`src/rtl/alu_pkg.sv`:
```
// alu_pkg: shared constants and flag struct for the KGP-RISC ALU datapath.
// Struct members are ordered so that bit positions match the FLAG_* indices.
package alu_pkg;
   localparam int GRP_W  = 4;
   localparam int FLAG_C = 0;
   localparam int FLAG_V = 1;
   localparam int FLAG_Z = 2;
   localparam int FLAG_S = 3;
   typedef struct packed {
      logic sign;
      logic zero;
      logic overflow;
      logic carry;
   } add_flags_t;
endpackage

```
`src/rtl/lookahead_carry_unit.sv`:
```
// lookahead_carry_unit: second-level carry lookahead over group P/G, flattened within
// each block of four groups; blocks chain through their block carry-in.
module lookahead_carry_unit
   import alu_pkg::*;
#(
   parameter int NGRP = 8
) (
   input  logic [NGRP-1:0] p_i,
   input  logic [NGRP-1:0] g_i,
   input  logic            cin_i,
   output logic [NGRP:0]   c_o
);
   logic [NGRP:0] c;
   always_comb begin
      c    = '0;
      c[0] = cin_i;
      for (int k = 0; k < NGRP; k++) begin
         logic pp;
         pp = 1'b1;
         for (int j = k; j >= (k / GRP_W) * GRP_W; j--) begin
            c[k+1] = c[k+1] | (pp & g_i[j]);
            pp     = pp & p_i[j];
         end
         c[k+1] = c[k+1] | (pp & c[(k / GRP_W) * GRP_W]);
      end
   end
   assign c_o = c;
endmodule

```
`src/rtl/cla_add32_pipe.sv`:
```
// cla_add32_pipe: two-stage pipelined carry-lookahead add/subtract with valid/ready.
// Stage 1 registers per-bit and per-group P/G; stage 2 resolves carries into the output regs.
module cla_add32_pipe
   import alu_pkg::*;
#(
   parameter int WIDTH = 32
) (
   input  logic             clk,
   input  logic             rst,
   input  logic             in_valid,
   output logic             in_ready,
   input  logic [WIDTH-1:0] a,
   input  logic [WIDTH-1:0] b,
   input  logic             op_sub,
   output logic             out_valid,
   input  logic             out_ready,
   output logic [WIDTH-1:0] sum,
   output logic             carry,
   output logic             overflow,
   output logic             zero,
   output logic             sign
);
   localparam int NGRP = WIDTH / GRP_W;
   logic             s1_valid_q, cin_q, a_msb_q, b_msb_q, out_valid_q, s1_adv, s2_adv;
   logic [WIDTH-1:0] bx, p_d, g_d, p_q, g_q, bc, sum_d, sum_q;
   logic [NGRP-1:0]  gp_d, gg_d, gp_q, gg_q;
   logic [NGRP:0]    gc;
   add_flags_t       flags_d, flags_q;
   assign s2_adv   = !out_valid_q || out_ready;
   assign s1_adv   = !s1_valid_q || s2_adv;
   assign in_ready = s1_adv;
   always_comb begin
      bx   = b ^ {WIDTH{op_sub}};
      p_d  = a ^ bx;
      g_d  = a & bx;
      gp_d = '0;
      gg_d = '0;
      for (int k = 0; k < NGRP; k++) begin
         logic [GRP_W-1:0] pk, gk;
         pk      = p_d[k*GRP_W +: GRP_W];
         gk      = g_d[k*GRP_W +: GRP_W];
         gp_d[k] = &pk;
         gg_d[k] = gk[3] | (pk[3] & gk[2]) | (pk[3] & pk[2] & gk[1]) | (pk[3] & pk[2] & pk[1] & gk[0]);
      end
   end
   lookahead_carry_unit #(.NGRP(NGRP)) u_lcu (
      .p_i   (gp_q),
      .g_i   (gg_q),
      .cin_i (cin_q),
      .c_o   (gc)
   );
   // Ripple inside each 4-bit group from the lookahead group carry-in.
   always_comb begin
      bc = '0;
      for (int k = 0; k < NGRP; k++) begin
         logic c;
         c = gc[k];
         for (int j = 0; j < GRP_W; j++) begin
            bc[k*GRP_W+j] = c;
            c = g_q[k*GRP_W+j] | (p_q[k*GRP_W+j] & c);
         end
      end
      sum_d            = p_q ^ bc;
      flags_d.carry    = gc[NGRP];
      flags_d.overflow = (a_msb_q == b_msb_q) && (sum_d[WIDTH-1] != a_msb_q);
      flags_d.zero     = sum_d == '0;
      flags_d.sign     = sum_d[WIDTH-1];
   end
   always_ff @(posedge clk or posedge rst) begin
      if (rst) begin
         s1_valid_q  <= 1'b0;
         cin_q       <= 1'b0;
         a_msb_q     <= 1'b0;
         b_msb_q     <= 1'b0;
         p_q         <= '0;
         g_q         <= '0;
         gp_q        <= '0;
         gg_q        <= '0;
         out_valid_q <= 1'b0;
         sum_q       <= '0;
         flags_q     <= '0;
      end else begin
         if (s1_adv) begin
            s1_valid_q <= in_valid;
            cin_q      <= op_sub;
            a_msb_q    <= a[WIDTH-1];
            b_msb_q    <= bx[WIDTH-1];
            p_q        <= p_d;
            g_q        <= g_d;
            gp_q       <= gp_d;
            gg_q       <= gg_d;
         end
         if (s2_adv) begin
            out_valid_q <= s1_valid_q;
            sum_q       <= sum_d;
            flags_q     <= flags_d;
         end
      end
   end
   assign out_valid = out_valid_q;
   assign sum       = sum_q;
   assign carry     = flags_q[FLAG_C];
   assign overflow  = flags_q[FLAG_V];
   assign zero      = flags_q[FLAG_Z];
   assign sign      = flags_q[FLAG_S];
endmodule

```
`config.mk`:
```
export PLATFORM = asap7
export DESIGN_NAME = cla_add32_pipe
export DESIGN_NICKNAME = d
export VERILOG_FILES = /design/src/rtl/alu_pkg.sv /design/src/rtl/lookahead_carry_unit.sv /design/src/rtl/cla_add32_pipe.sv
export SDC_FILE = /design/constraint.sdc
export NUM_CORES = 1
export LEC_CHECK = 0
export BUFFER_PORTS_ARGS = -buffer_cell BUFx3_ASAP7_75t_R
export CORE_UTILIZATION = 60
export CORNER = BC
export CTS_BUF_LIST = BUFx16f_ASAP7_75t_R
export CTS_CLUSTER_DIAMETER = 5
export DETAILED_ROUTE_END_ITERATION = 7
export GPL_TIMING_DRIVEN = 1
export PLACE_DENSITY_LB_ADDON = 0.08
export SYNTH_ARGS = -nofsm -noshare
export SYNTH_HDL_FRONTEND = slang
export SYNTH_SLANG_ARGS = --single-unit
```
`constraint.sdc`:
```
# times in ps, capacitances in fF
create_clock -name clk -period 555 [get_ports clk]
set_clock_uncertainty 20 [all_clocks]
set_input_delay 27.75 -clock clk [delete_from_list [all_inputs] [get_ports clk]]
set_output_delay 27.75 -clock clk [all_outputs]
set_load 2 [all_outputs]
```
; Yosys cells after proc, flatten, opt, wreduce, memory -nomap -nowiden
; Index checks and enable logic that the tools add are counted.
[word_totals]
reg_bits = 120
input_bits = 69
output_inout_bits = 38
word_cells = 198
[classes]
eq_ne = 2
bitwise = 168
reduce_logical = 14
[op_table]
columns = operator, n
row1 = 1-bit AND, 96
row2 = 32-bit bitwise XOR, 3
row3 = 1-bit bitwise OR, 68
row4 = 32-bit AND, 1
row5 = 32-bit logical NOT, 1
row6 = 4-bit AND reduction, 8
row7 = 1-bit logical NOT, 2
row8 = 1-bit logical OR, 2
row9 = 1-bit == test, 1
row10 = 1-bit logical AND, 1
row11 = 1-bit != test, 1

; Logic depth before layout (Yosys ltp)
; Gate-level depths: netlist (run 1).
[logic_depth]
word_depth = 16
mapped_depth = 9

; By module
; Synthesis (run 1) repeated with hierarchy kept, for this count alone.
[hier_totals]
hier_cells = 710
area_unflattened_um2 = 103.051
[by_module_without_submodules]
columns = mod, instances, cells_each, area_each_um2
row1 = cla_add32_pipe, 1, 696, 101.593
row2 = lookahead_carry_unit, 1, 14, 1.458

; Worst setup path before layout (run 1)
; No wires, ideal clock.
[synth_timing]
path_kind = register -> register
startpoint = register cin_q
endpoint = register flags_q (netlist bit zero)
arrival_ps = 253.9
setup_slack_ps = 266.4
stages_incl_launch_ff = 9
synth_period_minus_slack_ps = 288.6
path_cell_list = DFFASRHQNx1 OA21x2 OA221x2 OA21x2 XNOR2x1 AND5x1 AND5x1 AND5x1 AO22x2
[synth_via]
elab_chain_len = 12
[synth_rtl]
columns = item, line_no
row1 = from (decl), cla_add32_pipe.sv:24  ; logic s1_valid_q, cin_q, a_msb_q, b_msb_q, out_valid_q, s1_adv, s2_adv;
row2 = from (signal assigned), cla_add32_pipe.sv:85  ; cin_q <= op_sub;
row3 = 1-bit AND, lookahead_carry_unit.sv:24  ; c[k+1] = c[k+1] | (pp & c[(k / GRP_W) * GRP_W]);
row4 = 1-bit bitwise OR, lookahead_carry_unit.sv:24
row5 = 1-bit AND, lookahead_carry_unit.sv:24
row6 = 1-bit bitwise OR, lookahead_carry_unit.sv:24
row7 = 1-bit AND, cla_add32_pipe.sv:60  ; c = g_q[k*GRP_W+j] | (p_q[k*GRP_W+j] & c);
row8 = 1-bit bitwise OR, cla_add32_pipe.sv:60
row9 = 1-bit AND, cla_add32_pipe.sv:60
row10 = 1-bit bitwise OR, cla_add32_pipe.sv:60
row11 = 1-bit AND, cla_add32_pipe.sv:60
row12 = 1-bit bitwise OR, cla_add32_pipe.sv:60
row13 = 32-bit bitwise XOR *, cla_add32_pipe.sv:63  ; sum_d = p_q ^ bc;
row14 = 32-bit logical NOT *, cla_add32_pipe.sv:66  ; flags_d.zero = sum_d == '0;
row15 = to (signal assigned), cla_add32_pipe.sv:96  ; flags_q <= flags_d;
row16 = to (decl), cla_add32_pipe.sv:28  ; add_flags_t flags_d, flags_q;
; Every way passes the cells marked *; elsewhere a longest branch is shown, timed or not.
; A chain may end at the register's enable or synchronous reset.

; Worst setup path after layout (run 1)
[layout_timing]
startpoint = register out_valid_q (netlist: out_valid)
endpoint = output in_ready
[layout_via]
elab_chain_len = 3
[layout_rtl]
columns = item, line_no
row1 = from (decl), cla_add32_pipe.sv:24
row2 = from (signal assigned), cla_add32_pipe.sv:94  ; out_valid_q <= s1_valid_q;
row3 = 1-bit logical NOT, cla_add32_pipe.sv:29  ; assign s2_adv = !out_valid_q || out_ready;
row4 = 1-bit logical OR, cla_add32_pipe.sv:29
row5 = 1-bit logical OR, cla_add32_pipe.sv:30  ; assign s1_adv = !s1_valid_q || s2_adv;
row6 = to (decl), cla_add32_pipe.sv:11  ; output logic in_ready,
; No other way between the ends.

==> impl_results.md, run 1 <==
* Status: finished, violations left
* Violated checks: negative hold slack
* VDD IR-drop max at roughly 0.0028 V
* Slowest cell on the critical path: OR2x2
* P_leak at 67.92 nW
* Vias in the first global route at ~6800
* Total negative slack at 0 ps
* Yosys top cell area share at 0.4044
* CP Data Required Time at between 500 and 600 ps
* Flops & latches, synth at 112
* Die width at 15.23 um
* RSZ-0062 raised after global routing: false
* Die Y-Extent at between 15 and 20 um
* Worst min path class: in -> async
* R2r setup slk at 196 ps
* Clk Latency, worst-skew pair at just under 40 ps
* Core area at 170.8 um2
* Gate Count Post-Synth at around 730
* Worst setup SP type: flip-flop
* Top cells by area, synth: DFFASRHQNx1 (40%), XOR2x2 (8.9%), AO21x1 (6.2%)
* Total CTS buffers at 9
* Post-Syn Area at 105.0 um2
* Worst path cell trace: OR2x2 > NOR2x1 > INVx2 > BUFx6f > BUFx3
* Final setup vio count at 0
* Crit path arrival time at ~350 ps
* Top Usage Layer GRT: M2
* Unique masters post-synth at 35
* Grt M4 use at 0.02439
* Port Buffers at between 100 and 150
* Final wirelength at ~2 mm
* Number of placement rows at between 40 and 50
* CTS tree: done
* GRT overflow at 0
* List of most frequent post-synthesis cells: DFFASRHQNx1 (112), INVx1 (87), AO21x1 (74)
* Max_slew headroom at 0.4120
* Post-synthesis async set-or-reset flop share at 1.000
* Max_cap viols at 0
* CTS HTree Levels at 3
* Warnings, synthesis at 1
* Initial core utilization at 0.6148
* Via count at 7287
* Die Area at between 200 and 250 um2
* Final GP Congestion at 0.5520
* Post-DR wirelength/cell at 1.879 um
* M4 routed WL at 232 um
* Final min period at 396.5 ps
* Fill count at roughly 860
* DP HPWL at 1.522 mm
* I/O pin cnt at 107
* Fin nets at 1032
* Area grow syn2layout at 19.67%
* DRC at 0
* Slew Limit Fails at 0
* Final hold violation count at 2
* CP Max Fanout at 53
* Worst Tran Pin Value at 188.2 ps
* Reg clk slew, reported paths at 11 ps
* CP max stage delay at between 70 and 80 ps
* M2 Use GR at 0.2586
* Vias/cell at roughly 7
* M3 wire length at just under 1 mm
* Global-route total usage across every layer at 0.1082
* M3 Resource Use GR at 0.2135
* CP Capture Type: output pin
* Crit path buf inv count at 3
* CP Class: reg -> out
* Clock Tree Buf Depth at 2
* Share of cells above drive strength 1 at 0.3874
* Post CTS Setup Buffer Count at 0
* Max Clk Rate at 2522 MHz
* Tcrit/Tclk final at 0.7144
* Post-synthesis sequential area ratio at 0.4044
* Hold slack at -2.251 ps
* Wl on M2 at 705 um
* Pwr dens at slightly below 9000 mW/mm2
* Crit path max-delay family: buffers and inverters
* Cell with the most instances after synthesis: DFFASRHQNx1
* TritonRoute pass-1 iters at 3
* Cell Area, Placed at 120.0 um2
* Synth area leader: DFFASRHQNx1
* Post-detailed-route count of antenna-violating nets at 0
* Root buf cell: BUFx16f
* N_diodes at 0
* Design Area, Final at 125.6 um2
* Largest net degree at the start of global routing at between 60 and 70
* Avg Cell Area, Syn at 0.1432 um2
* DRT iter0 DRCs at around 220
* Top FF cell, synth: DFFASRHQNx1
* First-pass GRT wire length at around 3.3 mm
* Clk sinks at 112
-- report_power, final --
| group | internal [mW] | switching [mW] | leakage (nW) |
|---|---|---|---|
| clock | 0.153 | 0.118 | 3.26 |
| combinational | 0.250 | 0.209 | 51.7 |
| sequential | 0.340 | 0.0511 | 13.0 |
-- metal layers --
metal | up-vias | share of wire
M1 | 2778 | -
M2 | 3995 | 0.35
M3 | 444 | 0.49
M4 | 70 | 0.12
M5 | 0 | 0.039
M6 | 0 | 0
M7 | - | 0
-- kinds of logic after synthesis --
family,synth area share
AND/OR/NAND/NOR,0.1624
buffers and inverters,0.05931
XOR/XNOR,0.1533
AO/OA/AOI/OAI,0.2101
other,0.0004167
flip-flops,0.4044
adder cells (fa/ha/maj),0.01000
-- path summary, 6_finish.rpt --
path / start / endpoint / cells past startpoint
worst max-delay path: out_valid / in_ready / 5
worst min-delay path: rst / sum[7] / 2
worst max register to register: out_valid / g_q[10] / 6
worst min register to register: s1_valid_q / out_valid / 1
max in group asynchronous: rst / sum[27] / 3
min in group clk: a[3] / gg_q[0] / 3
-- registers in the layout (all words and copies together), names as in the netlist, 8 cells and up --
signal and cells:
p_q 32, sum 31, g_q 24, gg_q 8
gp_q 8
-- what timing repair did --
action	CTS	global route
hold buffers	31	0
hold endpoints to repair	46	0
gates resized for setup	0	0
-- layout by cell type (no fill, tap or decap), drive strengths merged --
cell / netlist / final
BUF: 33 / 150
DFFASRHQN: 112 / 112
TIEHI: 1 / 112
INV: 87 / 94
AO21: 74 / 74
OA21: 59 / 59
XOR2: 58 / 58
NOR2: 55 / 55
XNOR2: 42 / 42
NAND2: 34 / 34
OR3: 26 / 26
AND2: 22 / 22
AND3: 22 / 22
OAI21: 21 / 21
OA211: 15 / 15
AOI21: 13 / 13
AOI211: 9 / 9
MAJ: 8 / 8
OR2: 8 / 8
AO32: 7 / 7
AND4: 6 / 6
NOR3: 5 / 5
AO222: 4 / 4
AND5: 4 / 4
OR4: 3 / 3
AO221: 1 / 1
OA221: 1 / 1
AO211: 1 / 1
AO22: 1 / 1
NAND3: 1 / 1
-- cell type report --
cell class / count / area (um2) / area share
Sequential cell: 112 / 42.46 / 0.3380
Clock buffer: 9 / 2.887 / 0.02298
Tap cell: 96 / 2.799 / 0.02228
Tie cell: 112 / 4.899 / 0.03900
Clock inverter: 7 / 0.4957 / 0.003946
Inverter: 87 / 3.835 / 0.03052
Timing Repair Buffer: 141 / 12.00 / 0.09552
Multi-Input combinational cell: 500 / 56.25 / 0.4478
-- stage by stage --
| step | setup WS [ps] | power (mW) | instances | utilization |
|---|---|---|---|---|
| after floorplan | 266.4 | 0.7433 | 844 | - |
| after global placement | 208.6 | 0.8427 | 1017 | 0.7026 |
| after detailed placement | 204.5 | 0.8496 | 1017 | 0.7026 |
| after CTS | 169.9 | 1.123 | 1064 | 0.7357 |
| after global routing | 150.9 | 1.155 | 1064 | 0.7357 |
| final | 158.5 | 1.120 | 1064 | 0.7357 |
No activity file was read; power rests on OpenSTA's default activity.
==> run 2: changes to the inputs <==
--- a/config.mk
+++ b/config.mk
@@ -5,8 +5,9 @@
 export SDC_FILE = /design/constraint.sdc
 export NUM_CORES = 1
 export LEC_CHECK = 0
+export ABC_AREA = 1
 export BUFFER_PORTS_ARGS = -buffer_cell BUFx3_ASAP7_75t_R
-export CORE_UTILIZATION = 60
+export CORE_UTILIZATION = 59
 export CORNER = BC
 export CTS_BUF_LIST = BUFx16f_ASAP7_75t_R
 export CTS_CLUSTER_DIAMETER = 5
==> constraint.sdc (replaced) <==
# times in ps, capacitances in fF
create_clock -name clk -period 390 [get_ports clk]
set_clock_uncertainty 20 [all_clocks]
set_input_delay 19.5 -clock clk [delete_from_list [all_inputs] [get_ports clk]]
set_output_delay 19.5 -clock clk [all_outputs]
set_load 2 [all_outputs]
==> run 2 against run 1 <==
The flow still finishes with violations (negative hold slack); via count fell by 6.2%; register-to-register slack got worse by 120 ps; area after synthesis fell by 3.6%; sequential power rose by 38%; sequential cell count did not move; critical endpoint unchanged; critical path depth rose by 1; core utilization fell by 0.089 points; non-clock buffer count rose by 33.
==> impl_results.md, run 2 <==
* Yosys top cell area share at 0.4194 (was 0.4044)
* Cell with the most instances after synthesis: DFFASRHQNx1 (unchanged)
* Flops & latches, synth at 112 (unchanged)
* List of most frequent post-synthesis cells: DFFASRHQNx1 (112), INVx1 (111), AO21x1 (90) (was DFFASRHQNx1 (112), INVx1 (87), AO21x1 (74))
* Setup WS post-layout at 56.34 ps (was 158.5 ps)
* I/O pin cnt at 107 (unchanged)
* P_int at 1.018 mW (was 742.3 uW)
* Largest net degree at the start of global routing at 58 (was 62)
* Number of placement rows at 48 (unchanged)
* Final setup vio count at 0 (unchanged)
* R2R depth at 8 (was 6)
* DRT iter0 DRCs at 135 (was 223)
* Final hold violation count at 2 (unchanged)
* Share of cells above drive strength 1 at 0.3397 (was 0.3874)
* CP Data Required Time at 351 ps (was 507 ps)
* DP HPWL at 1.490 mm (was 1.522 mm)
* Worst setup SP type: flip-flop (unchanged)
* RR Endpoint: gp_q[6] (was g_q[10])
* Core area at 169.4 um2 (was 170.8 um2)
* M3 wire length at 940 um (was 982 um)
* Max_slew headroom at 0.3427 (was 0.4120)
* Post CTS Setup Buffer Count at 0 (unchanged)
* Cells after DPL at 1021 (was 1017)
* Unique masters post-synth at 34 (was 35)
* First-pass GRT wire length at 3.149 mm (was 3.260 mm)
* CTS HTree Levels at 3 (unchanged)
* Post-Syn Area at 101.2 um2 (was 105.0 um2)
* Final wirelength at 1.885 mm (was 1.999 mm)
* Net Sw Power at 557.7 uW (was 378.1 uW)
* Pwr dens at 12660 mW/mm2 (was 8920 mW/mm2)
* Warnings, synthesis at 1 (unchanged)
* GRT overflow at 0 (unchanged)
* P_leak at 65.39 nW (was 67.92 nW)
* Slew Limit Fails at 0 (unchanged)
* VDD IR-drop max at 0.003960 V (was 0.002820 V)
* CTS tree: done (unchanged)
* Post-DR wirelength/cell at 1.718 um (was 1.879 um)
* Top FF cell, synth: DFFASRHQNx1 (unchanged)
* Via count at 6837 (was 7287)
* TritonRoute pass-1 iters at 3 (unchanged)
* Vias/cell at 6.232 (was 6.849)
* Crit path max-delay family: buffers and inverters (unchanged)
* Post-synthesis async set-or-reset flop share at 1.000 (unchanged)
* Hold_buf cts at 60 (was 31)
* Area grow syn2layout at 22.93% (was 19.67%)
* Crit path buf inv count at 4 (was 3)
* Placement Setup Slack at 83.27 ps (was 204.5 ps)
* CP Capture Point: in_ready (unchanged)
* Reg clk slew, reported paths at 11 ps (about the same)
* Critical Path Source: out_valid (unchanged)
* Reg-to-Reg Start: out_valid (unchanged)
* Commonest non-fill, non-tap cells in the layout: INVx1 (112), DFFASRHQNx1 (112), TIEHIx1 (112), BUFx3 (112), AO21x1 (90) (was DFFASRHQNx1 (112), TIEHIx1 (112), BUFx3 (108))
* Sw frac at 0.3540 (was 0.3374)
* Post-detailed-route count of antenna-violating nets at 0 (unchanged)
* Wl on M2 at 678 um (was 705 um)
* Clk Latency, worst-skew pair at 40 ps (about the same)
* Clk sinks at 112 (unchanged)
* CP max stage delay at 57 ps (was 77 ps)
* Violated checks: negative hold slack (unchanged)
* Die width at 15.10 um (was 15.23 um)
* Top cells by area, synth: DFFASRHQNx1 (42%), XOR2x2 (10%), AO21x1 (7.8%) (was DFFASRHQNx1 (40%), XOR2x2 (8.9%), AO21x1 (6.2%))
* Die Y-Extent at 15.10 um (was 15.23 um)
* CP Class: reg -> out (unchanged)
* Global-route total usage across every layer at 0.1059 (was 0.1082)
* Gate Count Post-Synth at 728 (was 733)
* N_diodes at 0 (unchanged)
* Worst path depth at 6 (was 5)
* Status: finished, violations left (unchanged)
* Total negative slack at 0 ps (unchanged)
* DRC at 0 (unchanged)
* Fin nets at 1065 (was 1032)
* Synth area leader: DFFASRHQNx1 (unchanged)
* Hold slack at -1.490 ps (was -2.251 ps)
* Cell Count, Final, Fillers Out at 1097 (was 1064)
* Combinational Power Share at 0.414 (was 0.409)
* Post-synthesis sequential area ratio at 0.4194 (was 0.4044)
* Total CTS buffers at 9 (unchanged)
* Sequential Power Share at 0.342 (was 0.349)
* Worst min path class: in -> async (unchanged)
* Worst path cell trace: NOR2x1 > INVx1 > NOR2x2 > INVx1 > BUFx3 > BUFx3 (was OR2x2 > NOR2x1 > INVx2 > BUFx6f > BUFx3)
* Crit path arrival time at 294 ps (was 349 ps)
* Final min period at 333.7 ps
* Post_cts resized at 0 (unchanged)
* Clock Power Share at 0.244 (was 0.242)
* Top reg by flops: p_q (unchanged)
* M4 routed WL at 206 um (was 232 um)
* Max FFs per register at 32 (unchanged)
* Slowest cell on the critical path: NOR2x2 (was OR2x2)
* Final GP Congestion at 0.5846 (was 0.5520)
* Die Area at 228.0 um2 (was 231.9 um2)
* Port Buffers at 106 (unchanged)
* Clock Tree Buf Depth at 2 (unchanged)
* Max Clk Rate at between 2000 and 3000 MHz
* Vias in the first global route at 6795 (was 6841)
* Root buf cell: BUFx16f (unchanged)
* Avg Cell Area, Syn at 0.1391 um2 (was 0.1432 um2)
* Worst Tran Pin Value at 210.3 ps (was 188.2 ps)
* CP Max Fanout at 28 (was 53)
* Initial core utilization at 0.5977 (was 0.6148)
* RSZ-0062 raised after global routing: false (unchanged)
* CP Capture Type: output pin (unchanged)
* Max_cap viols at 0 (unchanged)
* Tcrit/Tclk final at 0.8555
* R2r setup slk at 75 ps (was 196 ps)
[run 2: power by group through the flow]
stage          clock network [mW]  logic [mW]  registers (mW)
5_1_grt                     0.399       0.685           0.544
4_1_cts                     0.387       0.655           0.540
6_report                    0.384       0.652           0.539
3_3_place_gp                    0       0.633           0.545
2_1_floorplan                   0       0.501           0.541
3_5_place_dp                    0       0.640           0.547
[run 2: final cells by class]
type,count,area (um2)
clock buffers,9,2.887
multi-input cells,475,51.53
inverters,112,4.928
well taps,96,2.799
clock inverters,7,0.4811
flip-flops and latches,112,42.46
fillers,896,44.92
repair buffers,174,14.46
tie cells,112,4.899
[run 2: logic make-up (layout without fill, tap and decap cells)]
logic type | count (synthesis) | after routing | share of synthesized area
AOI/OAI and AO/OA | 175 | 175 | 0.1769
xor gates and xnor gates | 77 | 77 | 0.1223
buffers and inverters | 140 | 302 | 0.07173
DFF | 112 | 112 | 0.4194
other | 1 | 112 | 0.0004321
and+or+nand+nor | 223 | 223 | 0.2093
[run 2: worst min path at each step]
stage               startpoint          to  slack [ps]  cells after the start
finish                     rst      g_q[6]          -1                      3
floorplan             in_valid  s1_valid_q           4                      1
detailed placement    in_valid  s1_valid_q          16                      2
CTS                      a[16]     g_q[16]         0.1                      5
global placement      in_valid  s1_valid_q          16                      2
global route             a[11]     p_q[11]           2                      4
[run 2: metal layers]
metal | vias up | part of all wire | global-route usage
M4 | 60 | 0.11 | 0.02339
M2 | 3686 | 0.36 | 0.2473
M1 | 2716 | - | -
M6 | 0 | 0 | 0
M5 | 0 | 0.031 | 0.02994
M3 | 375 | 0.50 | 0.2175
M7 | - | 0 | 0
[run 2: worst reg2reg max path: cells and delay by family (launching register included)]
kind,cells,stage delay [ps]
AND/OR/NAND/NOR,3,87
buffers and inverters,3,103
flip-flops,1,44
AO/OA/AOI/OAI,2,46
[run 2: per-stage QoR]
stage,utilization,area (um2),hold WS [ps],power [mW]
3_3_place_gp,0.6891,116.7,16.03,1.178
6_report,0.7348,124.4,-1.490,1.575
5_1_grt,0.7348,124.4,1.766,1.628
2_1_floorplan,-,106.1,4.082,1.042
3_5_place_dp,0.6891,116.7,16.39,1.186
4_1_cts,0.7348,124.4,0.1274,1.582
==> run 3: changes to the inputs <==
--- a/config.mk
+++ b/config.mk
@@ -13,7 +13,7 @@
 export CTS_CLUSTER_DIAMETER = 5
 export DETAILED_ROUTE_END_ITERATION = 7
 export GPL_TIMING_DRIVEN = 1
-export PLACE_DENSITY_LB_ADDON = 0.08
+export PLACE_DENSITY = 0.83
 export SYNTH_ARGS = -nofsm -noshare
 export SYNTH_HDL_FRONTEND = slang
 export SYNTH_SLANG_ARGS = --single-unit
==> run 3 against run 2 <==
The run now ends clean; power about the same; cell area decreased by 0.27%; hold slack improved by 2.2 ps; via count rose by 0.35%; worst setup slack gained 30 ps; critical path type is now reg -> reg.
==> impl_results.md, run 3 (same netlist as run 2, synthesis figures left out) <==
* Status: finished, final reports clean (was finished, violations left)
* Worst min path class: in -> reg (was in -> async)
* Post_cts resized at 0 (unchanged)
* P_leak at 65.15 nW (was 65.39 nW)
* Die Area at 228.0 um2 (unchanged)
* Post-detailed-route count of antenna-violating nets at 0 (unchanged)
* Reg clk slew, reported paths at 11 ps (about the same)
* M3 wire length at 871 um (was 940 um)
* Area grow syn2layout at 22.60% (was 22.93%)
* Final wirelength at 1.813 mm (was 1.885 mm)
* N_diodes at 0 (unchanged)
* Post CTS Setup Buffer Count at 0 (unchanged)
* Post-DR wirelength/cell at 1.659 um (was 1.718 um)
* Die Y-Extent at 15.10 um (unchanged)
* M4 routed WL at 204 um (was 206 um)
* Crit path max-delay family: buffers and inverters (unchanged)
* Min-delay src: a[28]
* DP HPWL at 1.397 mm (was 1.490 mm)
* Most frequent cell on the critical path: NOR2x1
* Largest net degree at the start of global routing at 96 (was 58)
* CP Capture Type: flip-flop (was output pin)
* Initial core utilization at 0.5977 (unchanged)
* Pwr dens at 12680 mW/mm2 (was 12660 mW/mm2)
* Core area at 169.4 um2 (unchanged)
* RSZ-0062 raised after global routing: false (unchanged)
* Max FFs per register at 32 (unchanged)
* Cells after DPL at 1018 (was 1021)
* Clk Latency, worst-skew pair at 40 ps (about the same)
* Worst Tran Pin Value at 214.6 ps (was 210.3 ps)
* Max_slew headroom at 0.3293 (was 0.3427)
* DRT iter0 DRCs at 204 (was 135)
* Crit path buf inv count at 2 (was 4)
* Port Buffers at 106 (unchanged)
* Cell Count, Final, Fillers Out at 1093 (was 1097)
* Tcrit/Tclk final at 0.7798 (was 0.8555)
* CP Max Fanout at 95 (was 28)
* Fin nets at 1061 (was 1065)
* Clk sinks at 112 (unchanged)
* DRC at 0 (unchanged)
* CTS tree: done (unchanged)
* Total CTS buffers at 9 (unchanged)
* Fill count at 869 (was 896)
* Hold slack at 0.6813 ps (was -1.490 ps)
* Hold_buf cts at 57 (was 60)
* GRT overflow at 0 (unchanged)
* Setup WS post-layout at 85.87 ps (was 56.34 ps)
* Top reg by flops: p_q (unchanged)
* Total negative slack at 0 ps (unchanged)
* Worst path cell trace: NOR2x1 > INVx1 > NOR2x2 > BUFx6f > NOR2x1 > OA211x2 > AOI22x1 (was NOR2x1 > INVx1 > NOR2x2 > INVx1 > BUFx3 > BUFx3)
* Critical Path Source: out_valid (unchanged)
* Via count at 6861 (was 6837)
* R2r setup slk at 86 ps (was 75 ps)
* VDD IR-drop max at 0.004005 V (was 0.003960 V)
* Share of cells above drive strength 1 at 0.3380 (was 0.3397)
* Clock Tree Buf Depth at 2 (unchanged)
* Area occupied by multi-input gates at 51.53 um2 (unchanged)
* Max layer used: M5 (unchanged)
* Reg-to-Reg Start: out_valid (unchanged)
* I/O pin cnt at 107 (unchanged)
* Sequential cell area at 42.46 um2 (unchanged)
* Slowest cell on the critical path: DFFASRHQNx1 (was NOR2x2)
* Final hold violation count at 0 (was 2)
* Crit path arrival time at 306 ps (was 294 ps)
* Vias/cell at 6.277 (was 6.232)
* Vias in the first global route at 6538 (was 6795)
* First-pass GRT wire length at 3.026 mm (was 3.149 mm)
* Final setup vio count at 0 (unchanged)
* Max Clk Rate at 3288 MHz (was 2997 MHz)
* Wl on M2 at 673 um (was 678 um)
* Root buf cell: BUFx16f (unchanged)
* CP Class: reg -> reg (was reg -> out)
* Commonest non-fill, non-tap cells in the layout: DFFASRHQNx1 (112), TIEHIx1 (112), INVx1 (111) (was INVx1 (112), DFFASRHQNx1 (112), TIEHIx1 (112), BUFx3 (112), AO21x1 (90))
* TritonRoute pass-1 iters at 4 (was 3)
* Final GP Congestion at 0.5876 (was 0.5846)
* Max_cap viols at 0 (unchanged)
* CP Data Required Time at 392 ps (was 351 ps)
* Placement Setup Slack at 101.5 ps (was 83.27 ps)
* CTS HTree Levels at 3 (unchanged)
* Die width at 15.10 um (unchanged)
* Slew Limit Fails at 0 (unchanged)
* Number of placement rows at 48 (unchanged)
* CP max stage delay at 44 ps (was 57 ps)
* Worst setup SP type: flip-flop (unchanged)
* Global-route total usage across every layer at 0.1016 (was 0.1059)
* Final min period at 304.1 ps (was 333.7 ps)
-- run 3: cell count changes in the layout (fill, tap and decap cells not counted) --
cell | before | now
BUFx2 | 60 | 59
INVx2 | 3 | 4
INVx5 | 1 | 0
BUFx3 | 112 | 109
INVx1 | 112 | 111
INVx4 | 1 | 2
-- run 3: worst min-delay path, stage by stage --
cell and delay (ps):
BUFx2 11, BUFx3 12, OA21x2 16, AO21x1 12
-- run 3: report_power, final --
group	internal, mW	switching (mW)	leakage, nW
clock	0.217	0.167	3.25
combinational	0.319	0.332	49.0
sequential	0.482	0.0573	12.9
total	1.02	0.556	65.1
-- run 3: metal layers --
metal / global-route usage / vias up
M5: 0.03300 / 0
M1: - / 2709
M2: 0.2455 / 3670
M7: 0 / -
M3: 0.1999 / 414
M4: 0.02114 / 68
M6: 0 / 0
-- run 3: through the flow --
step / instance area (um2) / utilization / power, mW
2_1_floorplan: 106.1 / - / 1.042
3_3_place_gp: 116.4 / 0.6875 / 1.177
3_5_place_dp: 116.4 / 0.6875 / 1.183
4_1_cts: 124.0 / 0.7319 / 1.577
5_1_grt: 124.1 / 0.7328 / 1.624
6_report: 124.1 / 0.7328 / 1.574
-- run 3: layout make-up --
class / instances / share of cell area
clock buffer: 9 / 0.02326
tie: 112 / 0.03947
timing repair buffer: 170 / 0.1138
inverter: 112 / 0.03971
multi-input combinational: 475 / 0.4152
clock inverter: 7 / 0.003877
sequential: 112 / 0.3421
tap: 96 / 0.02256
-- run 3: worst paths after layout --
check | endpoint | cells after the start
worst min register to register | carry | 1
max in group asynchronous | sum[8] | 4
worst max register to register | gg_q[5] | 7
worst min-delay path | p_q[28] | 4
min in group asynchronous | s1_valid_q | 3
worst max-delay path | gg_q[5] | 7
